<file path="src/rtl/stream_fifo.sv">
// First-word-fall-through FIFO with valid/ready handshakes on both sides.
// Occupancy and almost-full flag support upstream flow control.
module stream_fifo #(
    parameter int WIDTH       = 10,
    parameter int DEPTH       = 4,
    parameter int AFULL_LEVEL = 3
) (
    input  logic                       i_clk,
    input  logic                       i_rst,
    input  logic                       i_push_valid,
    output logic                       o_push_ready,
    input  logic [WIDTH-1:0]           i_push_data,
    output logic                       o_pop_valid,
    input  logic                       i_pop_ready,
    output logic [WIDTH-1:0]           o_pop_data,
    output logic [$clog2(DEPTH+1)-1:0] o_count,
    output logic                       o_almost_full
);

    localparam int AW = $clog2(DEPTH);
    localparam int CW = $clog2(DEPTH+1);

    logic [WIDTH-1:0] mem [DEPTH];
    logic [AW-1:0]    wr_ptr;
    logic [AW-1:0]    rd_ptr;
    logic [CW-1:0]    count;
    logic             full;
    logic             empty;
    logic             push;
    logic             pop;

    // Full/empty come from the count so pointers may wrap freely.
    always_comb begin
        full          = (count == CW'(DEPTH));
        empty         = (count == '0);
        o_push_ready  = !full;
        o_pop_valid   = !empty;
        o_pop_data    = mem[rd_ptr];
        o_count       = count;
        o_almost_full = (count >= CW'(AFULL_LEVEL));
        push          = i_push_valid && !full;
        pop           = i_pop_ready && !empty;
    end

    always_ff @(posedge i_clk or negedge i_rst) begin
        if (!i_rst) begin
            for (int unsigned i = 0; i < DEPTH; i++) begin
                mem[i] <= '0;
            end
            wr_ptr <= '0;
            rd_ptr <= '0;
            count  <= '0;
        end else begin
            if (push) begin
                mem[wr_ptr] <= i_push_data;
                wr_ptr      <= wr_ptr + 1'b1;
            end
            if (pop) begin
                rd_ptr <= rd_ptr + 1'b1;
            end
            case ({push, pop})
                2'b10:   count <= count + 1'b1;
                2'b01:   count <= count - 1'b1;
                default: count <= count;
            endcase
        end
    end

endmodule

</file>
<file path="config.mk">
export PLATFORM = asap7
export DESIGN_NAME = stream_fifo
export DESIGN_NICKNAME = d
export VERILOG_FILES = /design/src/rtl/stream_fifo.sv
export SDC_FILE = /design/constraint.sdc
export NUM_CORES = 1
export LEC_CHECK = 0
export BUFFER_PORTS_ARGS = -buffer_cell BUFx2_ASAP7_75t_R
export CAP_MARGIN = 30
export CORE_MARGIN = 1.5
export CORE_UTILIZATION = 25
export CORNER = TC
export DETAILED_ROUTE_END_ITERATION = 8
export GPL_ROUTABILITY_DRIVEN = 1
export SETUP_SLACK_MARGIN = 30.0
export SLEW_MARGIN = 20
export SYNTH_ARGS = -nofsm -noshare
export SYNTH_HDL_FRONTEND = slang
export SYNTH_SLANG_ARGS = --single-unit
</file>
<file path="constraint.sdc">
# times in ps, capacitances in fF
create_clock -name i_clk -period 280 [get_ports i_clk]
set_input_delay 42 -clock i_clk [delete_from_list [all_inputs] [get_ports i_clk]]
set_output_delay 42 -clock i_clk [all_outputs]
set_load 5 [all_outputs]
</file>
# [Yosys cells after proc, flatten, opt, wreduce, memory -nomap -nowiden]
# Index checks and enable logic that the tools add are counted.
[word_totals] register_bits=47 in_bits=14
[classes] n_addsub=4 magnitude_cmp=4 n_reduce_logical=7 n_eq_ne=3 mux=7 bitwise_logic=2
[ops] op="$bwmux 40" n=1
[ops] op="$mux 10" n=3
[ops] op="$bmux 10 s2" n=1
[ops] op="$demux 10 s2" n=1
[ops] op="$ge 3x3->1 const B" n=2
[ops] op="$not 2->3" n=2
[ops] op="$pmux 3 s2" n=1
[ops] op="$add 2x1->2 const B" n=2
[ops] op="$add 3x1->3 const B" n=1
[ops] op="$eq 3x3->1 const B" n=1
[ops] op="$ge 3x2->1 const B" n=1
[ops] op="$logic_and 1x1->1" n=3
[ops] op="$logic_not 3->1" n=1
[ops] op="$lt 3x1->1 const B" n=1
[ops] op="$sub 3x1->3 const B" n=1
[ops] op="$eq 2x1->1 const B" n=1
[ops] op="$eq 2x2->1 const B" n=1
[ops] op="$logic_not 1->1" n=2
[ops] op="$reduce_bool 2->1" n=1

# [Logic depth before layout (Yosys ltp)]
# Gate-level depths: netlist (run 1).
[depth] depth_word=6 mapped_depth=6 ltp_nobuf=4

# [Least setup slack after synthesis (run 1)]
# No wires, ideal clock.
[synth_timing] kind="register -> output" start="register rd_ptr[0]" end="output o_pop_data[0]" required_time_ps=238.0 t_arrival_ps=188.1 stages_incl_launch_ff=5 slack_ps=49.9 path_cell_list="DFFASRHQNx1 BUFx2 NAND2x1 OA211x2 AO21x1"
[synth_between] elab_chain_len=4
[synth_rtl] item="from (decl)" line="25" text="logic [AW-1:0] rd_ptr;"
[synth_rtl] item="from (signal assigned)" line="59" text="rd_ptr <= rd_ptr + 1'b1;"
[synth_rtl] item="$not 2->3 (implied by the code)" line="38" text="o_pop_data = mem[rd_ptr];"
[synth_rtl] item="$bmux 10 s2" line="38"
[synth_rtl] item="$mux 10 (implied by the code) (2 in series)" line="38"
[synth_rtl] item="to (decl)" line="15" text="output logic [WIDTH-1:0] o_pop_data,"
# Every way passes these cells. The select of a mux whose other input is x is not followed.

# [Final worst setup path (run 1)]
[layout_timing] start="register rd_ptr[0]" end="output o_pop_data[9]"
# Same word-level chain as after synthesis.

==> results of run 1 <==
## report_power, final
| part | internal (W) | switching [W] |
|---|---|---|
| registers | 0.000339 | 0.0000665 |
| clock network | 0.0000608 | 0.0000660 |
| logic | 0.000388 | 0.000385 |
## area by class of cell
cell class | instances | area (sq um) | area share (%)
repair buffers | 56 | 5.13 | 11.1
inverters | 18 | 0.860 | 1.87
well taps | 88 | 2.57 | 5.57
tie cells | 47 | 2.06 | 4.46
clock inverters | 1 | 0.0729 | 0.158
clock buffers | 7 | 0.889 | 1.93
multi-input cells | 164 | 16.7 | 36.2
flip-flops and latches | 47 | 17.8 | 38.7
## sequential cells by signal, indices dropped and copies added, names as in the netlist
name,cells
mem,40
o_count,3
rd_ptr,2
wr_ptr,2
## path summary, 6_finish.rpt
path / to / slack [ps]
max: o_pop_data[9] / -20
min: mem[16] / 7
max reg2reg: mem[15] / 32
min reg2reg: mem[13] / 67
max in group asynchronous: o_count[2] / 214
min in group asynchronous: mem[5] / 16
## metrics by stage
step	utilization (%)	setup TNS, ps	power (W)	worst slack (ps)	hold slack, ps
floorplan	-	0	0.000976	49.9	20.8
global route	32.1	-295	0.00135	-31.0	3.08
detailed placement	29.9	0	0.00109	33.0	69.3
CTS	31.8	-197	0.00130	-21.6	6.37
global placement	29.9	0	0.00109	33.9	69.5
finish	32.1	-190	0.00131	-20.0	7.09
## worst max-delay path, cell delays in order (launching register included)
cell                     delay [ps]
DFFASRHQNx1_ASAP7_75t_R          62
BUFx6f_ASAP7_75t_R               23
BUFx3_ASAP7_75t_R                22
NAND2x1_ASAP7_75t_R               9
OA211x2_ASAP7_75t_R              36
AO21x1_ASAP7_75t_R               23
BUFx3_ASAP7_75t_R                23
## cells in the final DEF, fill, tap and decap left out
cell type and count:
AND2x2_ASAP7_75t_R 11, AND2x4_ASAP7_75t_R 1, AND3x1_ASAP7_75t_R 11, AND4x1_ASAP7_75t_R 2
AO211x2_ASAP7_75t_R 3, AO21x1_ASAP7_75t_R 19, AO21x2_ASAP7_75t_R 3, AOI21x1_ASAP7_75t_R 11
BUFx10_ASAP7_75t_R 1, BUFx2_ASAP7_75t_R 16, BUFx3_ASAP7_75t_R 32, BUFx4_ASAP7_75t_R 5
BUFx6f_ASAP7_75t_R 8, BUFx8_ASAP7_75t_R 1, DFFASRHQNx1_ASAP7_75t_R 47, INVx1_ASAP7_75t_R 15
INVx2_ASAP7_75t_R 1, INVx3_ASAP7_75t_R 3, NAND2x1_ASAP7_75t_R 43, NAND2x2_ASAP7_75t_R 3
NOR2x1_ASAP7_75t_R 1, OA211x2_ASAP7_75t_R 13, OA21x2_ASAP7_75t_R 32, OAI21x1_ASAP7_75t_R 2
OR2x2_ASAP7_75t_R 1, OR3x1_ASAP7_75t_R 2, OR4x1_ASAP7_75t_R 1, TIEHIx1_ASAP7_75t_R 47
XNOR2x2_ASAP7_75t_R 4, XOR2x2_ASAP7_75t_R 1
## routing by layer
metal / vias to the layer above / global-route usage (%)
M1: 959 / -
M2: 1481 / 10.8
M5: 0 / 1.13
M6: 0 / 0
M7: - / 0
M3: 146 / 7.31
M4: 13 / 1.90
## repair_timing
| item | in CTS | in global routing |
|---|---|---|
| resized for setup | 28 | 1 |
| cloned | 3 | 1 |
| setup buffers | 10 | 2 |
| pin swaps | 1 | 5 |
| endpoints found under the setup margin | 15 | 15 |
## cells by family after synthesis
kind of cell | synth area share [%]
AO/OA/AOI/OAI | 23.7
XOR/XNOR | 2.18
buffers and inverters | 6.88
flip-flops | 48.3
other | 0.119
AND/OR/NAND/NOR | 18.8
==> insert_results.sql, run 1 <==
INSERT INTO impl_metrics (metric_group, metric, value, unit) VALUES
('drt', 'route.m3.wl', '355', 'um'),
('placed_design', 'place.gp.congestion', '0.546', ''),
('timing', 'worst_slew_margin_rel', '32.2', '%'),
('clocking', 'tritoncts', 'built', ''),
('setup_path', 'endpoint_kind', 'primary output', ''),
('timing', 'fin_ws', '-20.0', 'ps'),
('timing', 'skew', '2.54', 'ps'),
('cells_and_area', 'final_net_count', '353', ''),
('placed_design', 'io_buffer_count', '29', ''),
('die', 'placementRows', '44', ''),
('drt', 'drt_first_pass_iters', '4', ''),
('timing', 'final.min_clock_period', '300', 'ps'),
('synth', 'synthTopCellsByArea', 'DFFASRHQNx1_ASAP7_75t_R (48%), NAND2x1_ASAP7_75t_R (10%), OA21x2_ASAP7_75t_R (8.9%), AO21x1_ASAP7_75t_R (4.5%), OA211x2_ASAP7_75t_R (4.1%)', ''),
('synth', 'synth_async_sr_flop_share', '100', '%'),
('setup_path', 'timing.rr.start', 'o_count[1]', ''),
('timing', 'rsz0062_at_grt', 'true', ''),
('clocking', 'clkSlewWorstSetupHoldPaths', '27', 'ps'),
('die', 'initial_core_util', '25.6', '%'),
('run_status', 'failed_checks', 'negative setup slack', ''),
('synth', 'post_synth_instance_area', '36.9', 'sq um'),
('drt', 'm2_layer_wirelength_in_the_final_routing', '362', 'um'),
('cells_and_area', 'fraction_of_final_layout_cells_with_drive_strength_greater_than_1', '40.9', '%'),
('global_routing', 'grt_start_max_net_pins', '48', ''),
('timing', 'report.final.slew_viol_count', '0', ''),
('synth', 'synthesis.area_per_instance', '0.150', 'sq um'),
('drt', 'dr.first_iter.drc_count', '35', ''),
('drt', 'drt-wirelength-per-cell', '1.91', 'um'),
('die', 'die_w', '15.1', 'um'),
('timing', 'final_min_period_over_clock_period', '107', '%'),
('synth', 'ys_ff_latch', '47', ''),
('clocking', 'cts_hold_fix_bufs', '0', ''),
('min_path', 'hold_class', 'in -> reg', ''),
('cells_and_area', 'finish.instance_area', '46.1', 'sq um'),
('flow_run', 'cap_violations', '0', ''),
('global_routing', 'first_global_vias', '2366', ''),
('placed_design', 'placedCellCount', '404', ''),
('cells_and_area', 'diodes', '0', ''),
('run_status', 'run_status', 'finished with violations', ''),
('power', 'cellLeakagePower', '31.5', 'nW'),
('clocking', 'numCtsBuffers', '5', ''),
('timing', 'report.final.setup_viol', '10', ''),
('synth', 'post_synth_inst_count', '246', ''),
('drt', 'highest_layer', 'M5', ''),
('setup_path', 'worst_setup_path_start_kind', 'flip-flop', ''),
('drt', 'm4RoutedLength', '85', 'um'),
('die', 'floorplan.die.height', '15.1', 'um'),
('setup_path', 'timing.critical_path.fanout_max', '6', ''),
('clocking', 'clock_path_buffers', '2', ''),
('cells_and_area', 'layout.filler_cells', '630', ''),
('synth', 'ys_warn_count', '1', ''),
('setup_path', 'reg2reg_depth', '5', ''),
('placed_design', 'placed_cell_areas', '43.0', 'sq um'),
('timing', 'report.final.hold_viol_count', '0', ''),
('clocking', 'htree_levels', '2', ''),
('synth', 'synth_commonest_cells', 'DFFASRHQNx1_ASAP7_75t_R (47), NAND2x1_ASAP7_75t_R (43), OA21x2_ASAP7_75t_R (32)', ''),
('cells_and_area', 'flow.area_growth_from_synthesis', '25.0', '%'),
('timing', 'max_slew.worst_pin.slew', '217', 'ps'),
('power', 'power.density_cell_area', '28300', 'mW/mm^2'),
('synth', 'yosys.cell_types.count', '28', ''),
('die', 'core-area', '144', 'sq um'),
('clocking', 'clk_root_buffer_cell', 'BUFx4_ASAP7_75t_R', ''),
('synth', 'yosysTopAreaCell', 'DFFASRHQNx1_ASAP7_75t_R', ''),
('power', 'irDropWorstVdd', '0.00466', 'V'),
('clocking', 'insertion_delay', '58', 'ps'),
('min_path', 'worst_hold_path_depth', '2', ''),
('drt', 'routed-via-count', '2599', ''),
('die', 'ios', '30', ''),
('die', 'dieArea', '229', 'sq um'),
('clocking', 'cts.sink_count', '47', ''),
('drt', 'drcViolationCount', '0', ''),
('drt', 'routed_wl', '819', 'um');
No activity file was read; power rests on OpenSTA's default activity.
==> inputs of run 2 (changes only) <==
--- a/config.mk
+++ b/config.mk
@@ -12,6 +12,7 @@
 export CORNER = TC
 export DETAILED_ROUTE_END_ITERATION = 8
 export GPL_ROUTABILITY_DRIVEN = 1
+export RECOVER_POWER = 50
 export SETUP_SLACK_MARGIN = 30.0
 export SLEW_MARGIN = 20
 export SYNTH_ARGS = -nofsm -noshare
==> insert_results.sql, run 2 (same netlist as run 1, synthesis figures left out) <==
INSERT INTO impl_metrics (metric_group, metric, value, unit) VALUES
('die', 'floorplan.die.height', '15.1', 'um'),
('setup_path', 'endpoint_kind', 'primary output', ''),
('setup_path', 'timing.critical_path.mode_cell', 'BUFx3_ASAP7_75t_R', ''),
('placed_design', 'io_buffer_count', '29', ''),
('drt', 'drt-wirelength-per-cell', '1.91', 'um'),
('timing', 'final_min_period_over_clock_period', '107', '%'),
('global_routing', 'grt_start_max_net_pins', '48', ''),
('power', 'combPwrFrac', '59.1', '%'),
('clocking', 'clk_root_buffer_cell', 'BUFx4_ASAP7_75t_R', ''),
('placed_design', 'sum_of_net_half_perimeters_after_detailed_placement', '531', 'um'),
('run_status', 'run_status', 'finished with violations', ''),
('timing', 'timing.fmax', '3330', 'MHz'),
('timing', 'rsz0062_at_grt', 'true', ''),
('die', 'initial_core_util', '25.6', '%'),
('die', 'core-area', '144', 'sq um'),
('timing', 'report.final.hold_viol_count', '0', ''),
('clocking', 'clock_path_buffers', '2', ''),
('cells_and_area', 'finish.instance_area', '46.0', 'sq um'),
('die', 'dieArea', '229', 'sq um'),
('die', 'die_w', '15.1', 'um'),
('setup_path', 'timing_worst_setup_path_type', 'reg -> out', ''),
('setup_path', 'cp_num_buf_inv', '3', ''),
('timing', 'fin_ws', '-20.0', 'ps'),
('cells_and_area', 'seq_area', '17.8', 'sq um'),
('timing', 'report.final.slew_viol_count', '0', ''),
('drt', 'routed_wl', '818', 'um'),
('clocking', 'insertion_delay', '58', 'ps'),
('power', 'power.internal', '0.000785', 'W'),
('placed_design', 'placedCellCount', '404', ''),
('cells_and_area', 'diodes', '0', ''),
('cells_and_area', 'layout_common_cells', 'DFFASRHQNx1_ASAP7_75t_R (47), TIEHIx1_ASAP7_75t_R (47), NAND2x1_ASAP7_75t_R (43)', ''),
('power', 'power_switching', '0.000516', 'W'),
('setup_path', 'crit_arrival', '258', 'ps'),
('cells_and_area', 'largest_register', 'mem', ''),
('setup_path', 'worst_path_dominant_cell_family', 'buffers and inverters', ''),
('drt', 'dr.first_iter.drc_count', '35', ''),
('global_routing', 'grt_first_pass_wirelength', '1.24', 'mm'),
('power', 'clkPwrFrac', '9.8', '%'),
('power', 'power.density_cell_area', '28300', 'mW/mm^2'),
('setup_path', 'worstPathRequired', '238', 'ps'),
('global_routing', 'first_global_vias', '2366', ''),
('cells_and_area', 'flow.area_growth_from_synthesis', '24.8', '%'),
('clocking', 'tritoncts', 'built', ''),
('cells_and_area', 'multi_input_area', '16.6', 'sq um'),
('power', 'irDropWorstVdd', '0.00466', 'V'),
('drt', 'vias_per_cell', '6.07', ''),
('clocking', 'cts_hold_fix_bufs', '0', ''),
('timing', 'max_slew.worst_pin.slew', '217', 'ps'),
('clocking', 'numCtsBuffers', '5', ''),
('global_routing', 'globalRouteTotalUtil', '4.29', '%'),
('min_path', 'hold_class', 'in -> reg', ''),
('power', 'share_of_power_burned_in_registers', '31.1', '%'),
('cells_and_area', 'largest_reg_flops', '40', ''),
('run_status', 'failed_checks', 'negative setup slack', ''),
('setup_path', 'worst_setup_path_start_kind', 'flip-flop', ''),
('clocking', 'clkSlewWorstSetupHoldPaths', '27', 'ps'),
('power', 'cellLeakagePower', '31.4', 'nW'),
('die', 'placementRows', '44', ''),
('cells_and_area', 'final_net_count', '353', ''),
('setup_path', 'critPathSlowestCell', 'DFFASRHQNx1_ASAP7_75t_R', ''),
('clocking', 'cts.sink_count', '47', ''),
('die', 'ios', '30', ''),
('global_routing', 'globalRoute.totalOverflow', '0', ''),
('placed_design', 'placed_cell_areas', '43.0', 'sq um'),
('setup_path', 'critical_path.cell_chain', 'BUFx6f, BUFx3, NAND2x1, OA211x2, AO21x1, BUFx3', ''),
('power', 'netSwitchingFraction', '39.7', '%'),
('timing', 'worst_slew_margin_rel', '32.2', '%'),
('flow_run', 'cap_violations', '0', ''),
('setup_path', 'timing.critical_path.fanout_max', '6', ''),
('drt', 'detail-route-antenna-nets', '0', ''),
('timing', 'final.min_clock_period', '300', 'ps'),
('placed_design', 'place.gp.congestion', '0.546', ''),
('timing', 'fin_tns_setup', '-190', 'ps'),
('cells_and_area', 'layoutNonFillerInstCount', '428', ''),
('drt', 'drcViolationCount', '0', ''),
('timing', 'skew', '2.58', 'ps'),
('drt', 'drt_first_pass_iters', '4', ''),
('cells_and_area', 'fin_util', '32.0', '%'),
('cells_and_area', 'fraction_of_final_layout_cells_with_drive_strength_greater_than_1', '40.9', '%'),
('clocking', 'htree_levels', '2', ''),
('setup_path', 'worst_path_largest_cell_delay', '62', 'ps'),
('cells_and_area', 'layout.filler_cells', '633', ''),
('timing', 'holdWs', '7.09', 'ps'),
('drt', 'routed-via-count', '2598', ''),
('timing', 'report.final.setup_viol', '10', '');
==> run 2: area by class of cell <==
cell class | count | area share [%]
sequential | 47 | 38.7
timing repair buffer | 56 | 11.1
clock buffer | 7 | 1.93
multi-input combinational | 164 | 36.2
inverter | 18 | 1.87
clock inverter | 1 | 0.158
tie | 47 | 4.47
tap | 88 | 5.58
==> run 2: repair_timing <==
action | 4_1_cts | 5_1_grt
resized for setup | 28 | 1
pin swaps | 1 | 5
setup buffers | 10 | 2
cloned | 3 | 1
endpoints found under the setup margin | 15 | 15
==> run 2: worst paths after layout <==
check,end,slack (ps),from,cells past startpoint
worst max-delay path,o_pop_data[9],-20,rd_ptr[0],6
worst min register to register,mem[13],67,mem[13],2
worst max register to register,mem[15],21,o_count[1],5
worst min-delay path,mem[16],7,i_push_data[6],2
max in group asynchronous,o_count[2],214,i_rst,1
min in group asynchronous,mem[5],16,i_rst,1
==> run 2: layer usage <==
| layer | track usage [%] | routed length [um] | vias to the layer above |
|---|---|---|---|
| M1 | - | - | 959 |
| M2 | 10.8 | 362 | 1480 |
| M3 | 7.31 | 354 | 146 |
| M4 | 1.90 | 85 | 13 |
| M5 | 1.13 | 16 | 0 |
| M6 | 0 | 0 | 0 |
| M7 | 0 | 0 | - |
==> run 2: power groups by stage <==
stage                     registers [W]  clock network, W  logic [W]
after global placement         0.000420                 0   0.000668
after CTS                      0.000406          0.000128   0.000762
after detailed placement       0.000422                 0   0.000670
after floorplan                0.000406                 0   0.000570
after global routing           0.000411          0.000136   0.000803
final                          0.000405          0.000127   0.000769
==> run 2: metrics by stage <==
stage / power [W] / setup WS, ps
floorplan: 0.000976 / 49.9
global placement: 0.00109 / 33.9
detailed placement: 0.00109 / 33.0
CTS: 0.00130 / -21.6
global route: 0.00135 / -31.0
finish: 0.00130 / -20.0
==> inputs of run 3 (changes only) <==
--- a/config.mk
+++ b/config.mk
@@ -12,6 +12,7 @@
 export CORNER = TC
 export DETAILED_ROUTE_END_ITERATION = 8
 export GPL_ROUTABILITY_DRIVEN = 1
+export HOLD_SLACK_MARGIN = 8.0
 export RECOVER_POWER = 50
 export SETUP_SLACK_MARGIN = 30.0
 export SLEW_MARGIN = 20
==> insert_results.sql, run 3 (same netlist as run 1, synthesis figures left out) <==
INSERT INTO impl_metrics (metric_group, metric, value, unit) VALUES
('run_status', 'run_status', 'finished with violations', ''),
('run_status', 'failed_checks', 'negative setup slack', ''),
('timing', 'final.min_clock_period', '300', 'ps'),
('drt', 'm2_layer_wirelength_in_the_final_routing', '367', 'um'),
('global_routing', 'grt_start_max_net_pins', '48', ''),
('timing', 'worst_slew_margin_rel', '32.2', '%'),
('cells_and_area', 'finish.instance_area', '46.7', 'sq um'),
('timing', 'timing.fmax', '3330', 'MHz'),
('power', 'clkPwrFrac', '9.8', '%'),
('setup_path', 'crit_arrival', '259', 'ps'),
('global_routing', 'globalRouteTotalUtil', '4.30', '%'),
('flow_run', 'cap_violations', '0', ''),
('placed_design', 'place.gp.congestion', '0.546', ''),
('power', 'combPwrFrac', '59.2', '%'),
('cells_and_area', 'seq_area', '17.8', 'sq um'),
('cells_and_area', 'layout_common_cells', 'DFFASRHQNx1_ASAP7_75t_R (47), TIEHIx1_ASAP7_75t_R (47), NAND2x1_ASAP7_75t_R (43)', ''),
('drt', 'route.m3.wl', '352', 'um'),
('timing', 'report.final.slew_viol_count', '0', ''),
('placed_design', 'io_buffer_count', '29', ''),
('clocking', 'insertion_delay', '58', 'ps'),
('drt', 'm4RoutedLength', '83', 'um'),
('die', 'floorplan.die.height', '15.1', 'um'),
('cells_and_area', 'largest_register', 'mem', ''),
('cells_and_area', 'multi_input_area', '16.6', 'sq um'),
('global_routing', 'globalRoute.totalOverflow', '0', ''),
('clocking', 'clock_path_buffers', '2', ''),
('setup_path', 'timing.critical_path.mode_cell', 'BUFx3_ASAP7_75t_R', ''),
('power', 'power.density_cell_area', '27900', 'mW/mm^2'),
('setup_path', 'worstPathRequired', '238', 'ps'),
('placed_design', 'placed_cell_areas', '43.0', 'sq um'),
('setup_path', 'worst_setup_path_start_kind', 'flip-flop', ''),
('clocking', 'numCtsBuffers', '5', ''),
('power', 'power_switching', '0.000518', 'W'),
('drt', 'drcViolationCount', '0', ''),
('cells_and_area', 'largest_reg_flops', '40', ''),
('power', 'netSwitchingFraction', '39.7', '%'),
('die', 'initial_core_util', '25.6', '%'),
('power', 'share_of_power_burned_in_registers', '31.1', '%'),
('timing', 'fin_tns_setup', '-194', 'ps'),
('setup_path', 'endpoint_kind', 'primary output', ''),
('clocking', 'clk_root_buffer_cell', 'BUFx4_ASAP7_75t_R', ''),
('setup_path', 'critPathSlowestCell', 'DFFASRHQNx1_ASAP7_75t_R', ''),
('die', 'ios', '30', ''),
('global_routing', 'grt_first_pass_wirelength', '1.25', 'mm'),
('global_routing', 'first_global_vias', '2408', ''),
('drt', 'detail-route-antenna-nets', '0', ''),
('timing', 'final_min_period_over_clock_period', '107', '%'),
('cells_and_area', 'layout.filler_cells', '635', ''),
('drt', 'routed-via-count', '2650', ''),
('min_path', 'hold_class', 'in -> reg', ''),
('timing', 'report.final.hold_viol_count', '0', ''),
('setup_path', 'critical_path.cell_chain', 'BUFx6f, BUFx3, NAND2x1, OA211x2, AO21x1, BUFx3', ''),
('drt', 'drt_first_pass_iters', '4', ''),
('setup_path', 'timing_worst_setup_path_type', 'reg -> out', ''),
('clocking', 'htree_levels', '2', ''),
('die', 'dieArea', '229', 'sq um'),
('cells_and_area', 'fraction_of_final_layout_cells_with_drive_strength_greater_than_1', '42.6', '%'),
('setup_path', 'worst_path_largest_cell_delay', '62', 'ps'),
('setup_path', 'timing.critical_path.fanout_max', '6', ''),
('die', 'core-area', '144', 'sq um'),
('drt', 'dr.first_iter.drc_count', '41', ''),
('cells_and_area', 'flow.area_growth_from_synthesis', '26.8', '%'),
('clocking', 'tritoncts', 'built', ''),
('power', 'power.internal', '0.000787', 'W'),
('drt', 'vias_per_cell', '6.05', ''),
('timing', 'skew', '2.73', 'ps'),
('power', 'cellLeakagePower', '32.0', 'nW'),
('timing', 'max_slew.worst_pin.slew', '217', 'ps'),
('timing', 'fin_ws', '-20.5', 'ps'),
('power', 'irDropWorstVdd', '0.00466', 'V'),
('die', 'die_w', '15.1', 'um'),
('timing', 'rsz0062_at_grt', 'true', ''),
('placed_design', 'sum_of_net_half_perimeters_after_detailed_placement', '531', 'um'),
('cells_and_area', 'diodes', '0', ''),
('drt', 'drt-wirelength-per-cell', '1.87', 'um'),
('drt', 'routed_wl', '817', 'um'),
('cells_and_area', 'final_net_count', '363', ''),
('clocking', 'cts.sink_count', '47', ''),
('die', 'placementRows', '44', ''),
('timing', 'report.final.setup_viol', '10', ''),
('clocking', 'clkSlewWorstSetupHoldPaths', '26', 'ps');
run 3: changes by cell type in the layout (fill, tap and decap cells not counted), sizes merged:
cell | before | now
BUF | 63 | 73
run 3: path summary, 6_finish.rpt:
check | startpoint | endpoint | slack, ps | cells past startpoint
setup / recovery | rd_ptr[0] | o_pop_data[9] | -20 | 6
hold reg to reg | mem[13] | mem[13] | 67 | 2
min in group asynchronous | i_rst | mem[5] | 16 | 1
max in group asynchronous | i_rst | o_count[2] | 214 | 1
setup reg to reg | o_count[1] | mem[15] | 22 | 5
hold / removal | i_pop_ready | rd_ptr[0] | 13 | 3
run 3: power by group through the flow:
stage / combinational, W / sequential (W) / clock [W]
floorplan: 0.000570 / 0.000406 / 0
global placement: 0.000668 / 0.000420 / 0
detailed placement: 0.000670 / 0.000422 / 0
CTS: 0.000764 / 0.000406 / 0.000128
global route: 0.000805 / 0.000411 / 0.000136
finish: 0.000772 / 0.000405 / 0.000127
run 3: repair_timing:
action                                 in CTS  in global routing
pin swaps                                   1                  5
gates cloned                                3                  1
endpoints found under the hold margin      20                  8
setup buffers                              10                  2
gates resized for setup                    28                  1
setup endpoints to repair                  15                 15
hold buffers                                7                  3
run 3: final cells by class:
type                    count  share of cell area [%]
clock buffers               7                    1.90
flip-flops and latches     47                    38.1
clock inverters             1                   0.156
well taps                  88                    5.49
inverters                  18                    1.84
multi-input cells         164                    35.6
tie cells                  47                    4.40
repair buffers             66                    12.5
run 3: critical path, delay by kind of cell, from the launching register on:
kind | cells | cell delay (ps)
buf+inv | 3 | 69
flops | 1 | 62
compound gates | 2 | 59
simple gates | 1 | 9
run 3: metrics by stage:
step | worst slack, ps | hold slack (ps) | power [W] | util (%) | instances
final | -20.5 | 13.0 | 0.00130 | 32.5 | 438
after global routing | -31.0 | 10.0 | 0.00135 | 32.5 | 438
after CTS | -21.6 | 8.06 | 0.00130 | 32.1 | 432
after detailed placement | 33.0 | 69.3 | 0.00109 | 29.9 | 404
after global placement | 33.9 | 69.5 | 0.00109 | 29.9 | 404
after floorplan | 49.9 | 20.8 | 0.000976 | - | 292
run 3: metal layers:
metal  part of all wire, %  track usage (%)  vias up
M1                       -                -      979
M2                      45             10.8     1507
M3                      43             7.39      153
M4                      10             1.93       11
M5                     1.5             1.02        0
M6                       0                0        0
M7                       0                0        -
